==> src/rtl/b2xs3_pkg.sv <==
// Shared types and constants for the BCD-to-excess-3 converter.
package b2xs3_pkg;

   typedef logic [3:0] nibble_t;

   localparam nibble_t XS3_OFFSET = 4'd3;
   localparam nibble_t BCD_MAX    = 4'd9;

   // Result of converting one digit: wrapped excess-3 code plus range flag
   typedef struct packed {
      nibble_t xs3;
      logic    err;
   } digit_res_t;

   // Excess-3 of one nibble, wrapping mod 16; err marks non-BCD input
   function automatic digit_res_t conv_digit(input nibble_t d);
      digit_res_t r;
      r.xs3 = d + XS3_OFFSET;
      r.err = (d > BCD_MAX);
      return r;
   endfunction

endpackage

==> src/rtl/b2xs3_digit.sv <==
// Combinational single-digit BCD to excess-3 converter with range flag.
module b2xs3_digit
   import b2xs3_pkg::*;
(
   input  nibble_t bcd,
   output nibble_t xs3,
   output logic    err
);

   digit_res_t res;

   // Convert one digit; invalid digits still yield the wrapped sum
   always_comb begin
      res = conv_digit(bcd);
      xs3 = res.xs3;
      err = res.err;
   end

endmodule

==> src/rtl/b2xs3.sv <==
// Registered BCD to excess-3 converter for DIGITS parallel digits.
// Optional sticky error flag with clear input: define B2XS3_STICKY_ERR_EN.
module b2xs3
   import b2xs3_pkg::*;
#(
   parameter int unsigned DIGITS = 1
)(
   input  logic                clk,
   input  logic                rst_n,
   input  logic                in_valid,
   input  logic [4*DIGITS-1:0] bin,
   output logic                out_valid,
   output logic [4*DIGITS-1:0] xs3,
   output logic                invalid,
   output logic [DIGITS-1:0]   digit_err
`ifdef B2XS3_STICKY_ERR_EN
   ,
   input  logic                err_clr,
   output logic                err_sticky
`endif
);

   localparam int unsigned W = 4 * DIGITS;

   logic [W-1:0]      xs3_c;
   logic [DIGITS-1:0] err_c;
   logic              invalid_c;

   logic              out_valid_d, out_valid_q;
   logic [W-1:0]      xs3_d, xs3_q;
   logic              invalid_d, invalid_q;
   logic [DIGITS-1:0] digit_err_d, digit_err_q;

   // One converter per digit; digits are independent, no carry between them
   for (genvar k = 0; k < DIGITS; k++) begin : g_digit
      b2xs3_digit u_digit (
         .bcd (bin[4*k +: 4]),
         .xs3 (xs3_c[4*k +: 4]),
         .err (err_c[k])
      );
   end

   // Any out-of-range digit makes the whole word invalid
   always_comb begin
      invalid_c = |err_c;
   end

   // Capture a new result on valid input, otherwise hold the data outputs
   always_comb begin
      out_valid_d = in_valid;
      xs3_d       = xs3_q;
      invalid_d   = invalid_q;
      digit_err_d = digit_err_q;
      if (in_valid) begin
         xs3_d       = xs3_c;
         invalid_d   = invalid_c;
         digit_err_d = err_c;
      end
   end

   // Output registers with synchronous active-low reset
   always_ff @(posedge clk) begin
      if (!rst_n) begin
         out_valid_q <= 1'b0;
         xs3_q       <= '0;
         invalid_q   <= 1'b0;
         digit_err_q <= '0;
      end else begin
         out_valid_q <= out_valid_d;
         xs3_q       <= xs3_d;
         invalid_q   <= invalid_d;
         digit_err_q <= digit_err_d;
      end
   end

   assign out_valid = out_valid_q;
   assign xs3       = xs3_q;
   assign invalid   = invalid_q;
   assign digit_err = digit_err_q;

`ifdef B2XS3_STICKY_ERR_EN
   logic err_sticky_d, err_sticky_q;

   // Sticky error: a new error wins over a simultaneous clear
   always_comb begin
      err_sticky_d = err_sticky_q;
      if (in_valid && invalid_c) begin
         err_sticky_d = 1'b1;
      end else if (err_clr) begin
         err_sticky_d = 1'b0;
      end
   end

   // Sticky flag register, cleared by reset
   always_ff @(posedge clk) begin
      if (!rst_n) begin
         err_sticky_q <= 1'b0;
      end else begin
         err_sticky_q <= err_sticky_d;
      end
   end

   assign err_sticky = err_sticky_q;
`endif

endmodule

==> config.mk <==
export PLATFORM = ihp-sg13g2
export DESIGN_NAME = b2xs3
export DESIGN_NICKNAME = d
export VERILOG_FILES = /design/src/rtl/b2xs3_pkg.sv /design/src/rtl/b2xs3_digit.sv /design/src/rtl/b2xs3.sv
export SDC_FILE = /design/constraint.sdc
export NUM_CORES = 1
export LEC_CHECK = 0
export BUFFER_PORTS_ARGS = -buffer_cell sg13g2_buf_2
export CORE_AREA = 22 22 85 88
export CTS_BUF_LIST = sg13g2_buf_4 sg13g2_buf_8
export DETAILED_ROUTE_END_ITERATION = 8
export DIE_AREA = 0 0 107 110
export PLACE_DENSITY = 0.36
export SETUP_SLACK_MARGIN = 0.15
export SLEW_MARGIN = 15
export SYNTH_ARGS = -nofsm -noshare
export SYNTH_HDL_FRONTEND = slang
export SYNTH_SLANG_ARGS = --single-unit
==> constraint.sdc <==
create_clock -name clk -period 0.8 [get_ports clk]
set_input_delay 0.16 -clock clk [delete_from_list [all_inputs] [get_ports clk]]
set_output_delay 0.16 -clock clk [all_outputs]
set_load 0.02 [all_outputs]
==> results.md <==
Clock tree:
- The CTS buffer count is 3.
- The number of resized instances in the post-cts repair step is 0.
- The clock edge transition at the registers on the reported setup and hold paths is 0.03 ns.
- For this design, the sink count on the clock tree is 6.
- CTS built an H-tree with a depth of 1.
- TritonCTS built the clock tree.
- The post-CTS setup-driven buffer insertion count is 0.
- Hold repair after CTS inserted 0 buffers.
- The clock tree root buffer cell is sg13g2_buf_4.
- The deepest clock path buffer count is 2.
- The worst-skew pair later-pin latency is 0.16 ns.

STA:
- The max-slew violation count is 0.
- In this run the tightest slew margin relative to its limit is 94.7%.
- The setup violation total in the final timing report is 0.
- The count of final hold-check violations is 0.
- Setup repair after global routing left no endpoint under its margin.
- The max-fanout violation count is 0.
- The worst hold slack after final layout is ~0.20 ns.
- In the final timing run, aggregate negative setup slack is 0 ns.
- Of the available clock period, the critical path in the final layout requires 77.0%.
- At the pin with the least slew margin, the transition time is approximately 0.13 ns.
- Setup slack on the critical path of the routed design comes to around 0.18 ns.
- The worst path in the final design needs a cycle of 0.616 ns, including I/O delays and setup.
- On the final layout, the worst clock skew is 0 ns.
- Timing would allow up to 1620 MHz.

Yosys:
- After synthesis, the largest area contributor takes up between 50 and 60% of total cell area.
- The biggest area consumer among synthesized cells is sg13g2_dfrbpq_1.
- In this run, synthesis produced a sequential element count of 6.
- The average footprint of a synthesized cell is ~18 um^2.
- The number of different library cells in the post-synthesis netlist is 15.
- The cell count after synthesis is 28.
- The most common cell in the synthesized netlist is sg13g2_dfrbpq_1.
- Summing every instance area after synthesis gives just over 500 um^2.
- The portion of the post-synthesis area used by sequential elements is 57.9%.
- The commonest cells after synthesis are sg13g2_dfrbpq_1, sg13g2_and2_1, sg13g2_o21ai_1.
- The prevailing post-synth register cell is sg13g2_dfrbpq_1.
- After synthesis, the cell types taking the most area are sg13g2_dfrbpq_1, sg13g2_and2_1, sg13g2_o21ai_1.
- The total of warnings raised by yosys is 1.

GRT:
- For this run, global-route usage on Metal4 was measured as 0%.
- The number of global-route vias before repair is 256.
- Global routing used 2.68% of the available Metal3 tracks.
- The number of antenna violations at the first check in global routing was 0.
- The global-route congestion overflow total is 0.
- The wire length of the first global-routing pass is 1710 um.
- The global-route usage over all layers is under 10%.
- For this run, global-route usage on Metal2 was measured as 3.64%.
- The global routing stage identified its most utilized layer as Metal2.
- Entering global routing, the biggest net connects 9 pins.

Drt:
- The routed design has roughly 1200 um of wire.
- The average vias per placed instance is 4.79.
- The count of nets left with antenna violations once routing finished came out at 0.
- The total number of vias is 230.
- The number of detailed-routing iterations run before antenna repair is 3.
- After detailed routing, the number of remaining DRC violations is 0.
- The routed length per placed instance is 24.3 um.
- After the first detailed-routing iteration, the DRC count stood at 25.

Critical path:
- The worst setup path is captured at an output port.
- The critical path launch point type is a register.
- The instance count on the critical path is 1.
- The startpoint of the most critical register-to-register path is digit_err.
- The worst-case reg-to-reg path depth is 3.
- Setup slack on the worst reg-to-reg path comes out at 0.28 ns.
- The endpoint of the lowest-slack register-to-register path is digit_err.
- The data required time at the worst endpoint is roughly 0.64 ns.
- The arrival time at the worst endpoint is 0.46 ns.
- Tracing the worst setup path back leads to its startpoint at digit_err.
- The kind of cell adding the most delay to the critical path is flip-flops.
- Traced cell by cell, the critical path runs through buf_8.
- The type of the worst setup path is reg -> out.
- The largest driver fanout on the critical path is 3.
- The critical path's slowest cell is sg13g2_dfrbpq_2.
- The delay of the slowest cell on the worst path is 0.21 ns.
- The end point of the critical path is digit_err.
- Together, buffers and inverters on the worst path number 1.

Power and ir drop:
- The switching power summed over all nets is 0.000122 W.
- The internal portion of the total power is 0.000606 W.
- The standby leakage power is 208 nW.
- The clock network burns 28.8% of the power.
- The worst IR drop on VDD is about 0.0034 V.
- The part of the total power dissipated in sequential elements is about 60%.
- The switching fraction of total power is 16.7%.
- The logic gate share of total power is 11.4%.
- The power density normalized to cell area is 999 nW/um^2.

Cells and area:
- The flip-flop and latch area is 296 um^2.
- The antenna cell count is 0.
- The total of fill cells in the finished design is 307.
- The layout cell share with drive strength beyond 1 is 37.5%.
- The multi-input gate area in the final layout is 194 um^2.
- The number of nets in the final layout is 57.
- The synthesis-to-layout area growth is 43.6%.
- The post-route cell area is 729 um^2.

Placement:
- The HPWL after detailed placement is 977 um.
- The post-placement worst setup slack is about 0.092 ns.
- At the end of routability-driven placement, the weighted congestion stood at 0.467.
- The placed standard-cell area is 655 um^2.
- The number of buffers added on ports is 13.

Floorplan:
- Measured along the x axis, the die boundary spans 107 um.
- For this design the top-level I/O count stands at 14.
- In this run the standard cell core region covers between 4000 and 5000 um^2.
- The die is 110 um tall.
- The die covers 11,800 um^2.
- For this floorplan the total number of well-tap instances is 0.
- The cell row count is 17.
- The starting density of the core is between 10% and 20%.

Flow run:
- Across the run, the number of max-cap violations was 0.

Worst hold path:
- The path type of the worst min-delay path is in -> reg.

Outcome:
- The run finished with clean final reports.
[placed cells by master, fill, tap and decap left out]
master,count
sg13g2_nand3_1,2
sg13g2_tiehi,6
sg13g2_nor2_1,1
sg13g2_or3_2,1
sg13g2_buf_4,3
sg13g2_a21oi_1,2
sg13g2_xnor2_1,1
sg13g2_dfrbpq_1,5
sg13g2_buf_8,2
sg13g2_mux2_1,1
sg13g2_inv_1,1
sg13g2_buf_2,11
sg13g2_dfrbpq_2,1
sg13g2_nand2b_1,1
sg13g2_o21ai_1,4
sg13g2_xor2_1,1
sg13g2_and2_1,4
sg13g2_nand2_1,1
[logic make-up (layout without fill, tap and decap cells)]
kind of cell,count (synthesis),in the layout,synth area share [%]
and+or+nand+nor,10,10,18.2
AOI/OAI and AO/OA,6,6,10.7
DFF,6,6,57.9
xor gates and xnor gates,2,2,5.71
buffers and inverters,2,17,2.50
other,1,6,1.43
muxes,1,1,3.57
[per-stage QoR]
step	util [%]	cells	total power, W
floorplan	-	33	0.000477
global placement	16.2	45	0.000516
detailed placement	16.2	45	0.000516
CTS	17.3	48	0.000733
global route	18.1	48	0.000764
finish	18.1	48	0.000728
[power by group through the flow]
stage | sequential, W | combinational, W | clock (W)
3_3_place_gp | 0.000437 | 0.0000788 | 0
6_report | 0.000435 | 0.0000833 | 0.000210
3_5_place_dp | 0.000437 | 0.0000790 | 0
5_1_grt | 0.000437 | 0.0000930 | 0.000234
2_1_floorplan | 0.000447 | 0.0000294 | 0
4_1_cts | 0.000434 | 0.0000792 | 0.000220
[cell type report]
type,instances,share of cell area (%)
Sequential cell,6,40.5
Multi-Input combinational cell,19,26.6
Timing Repair Buffer,13,20.1
Clock buffer,3,5.97
Tie cell,6,5.97
Inverter,1,0.746
[worst min-delay path by stage]
stage                   from         to  slack (ns)  depth (start not counted)
floorplan           in_valid     xs3[3]        0.23                          1
global placement      xs3[2]     xs3[2]        0.30                          2
detailed placement    xs3[2]     xs3[2]        0.30                          2
CTS                    rst_n  digit_err        0.20                          2
global route           rst_n     xs3[1]        0.21                          2
finish                 rst_n  digit_err        0.20                          2
[sequential cells by signal, summed over array words and instances, names as in the netlist]
register and cells:
xs3 4, out_valid 1, digit_err 1
[routing by layer]
layer,wire (um),vias up
Metal1,-,133
Metal4,0,0
Metal3,559,0
Metal5,0,-
Metal2,608,97
No activity file was read; power rests on OpenSTA's default activity.
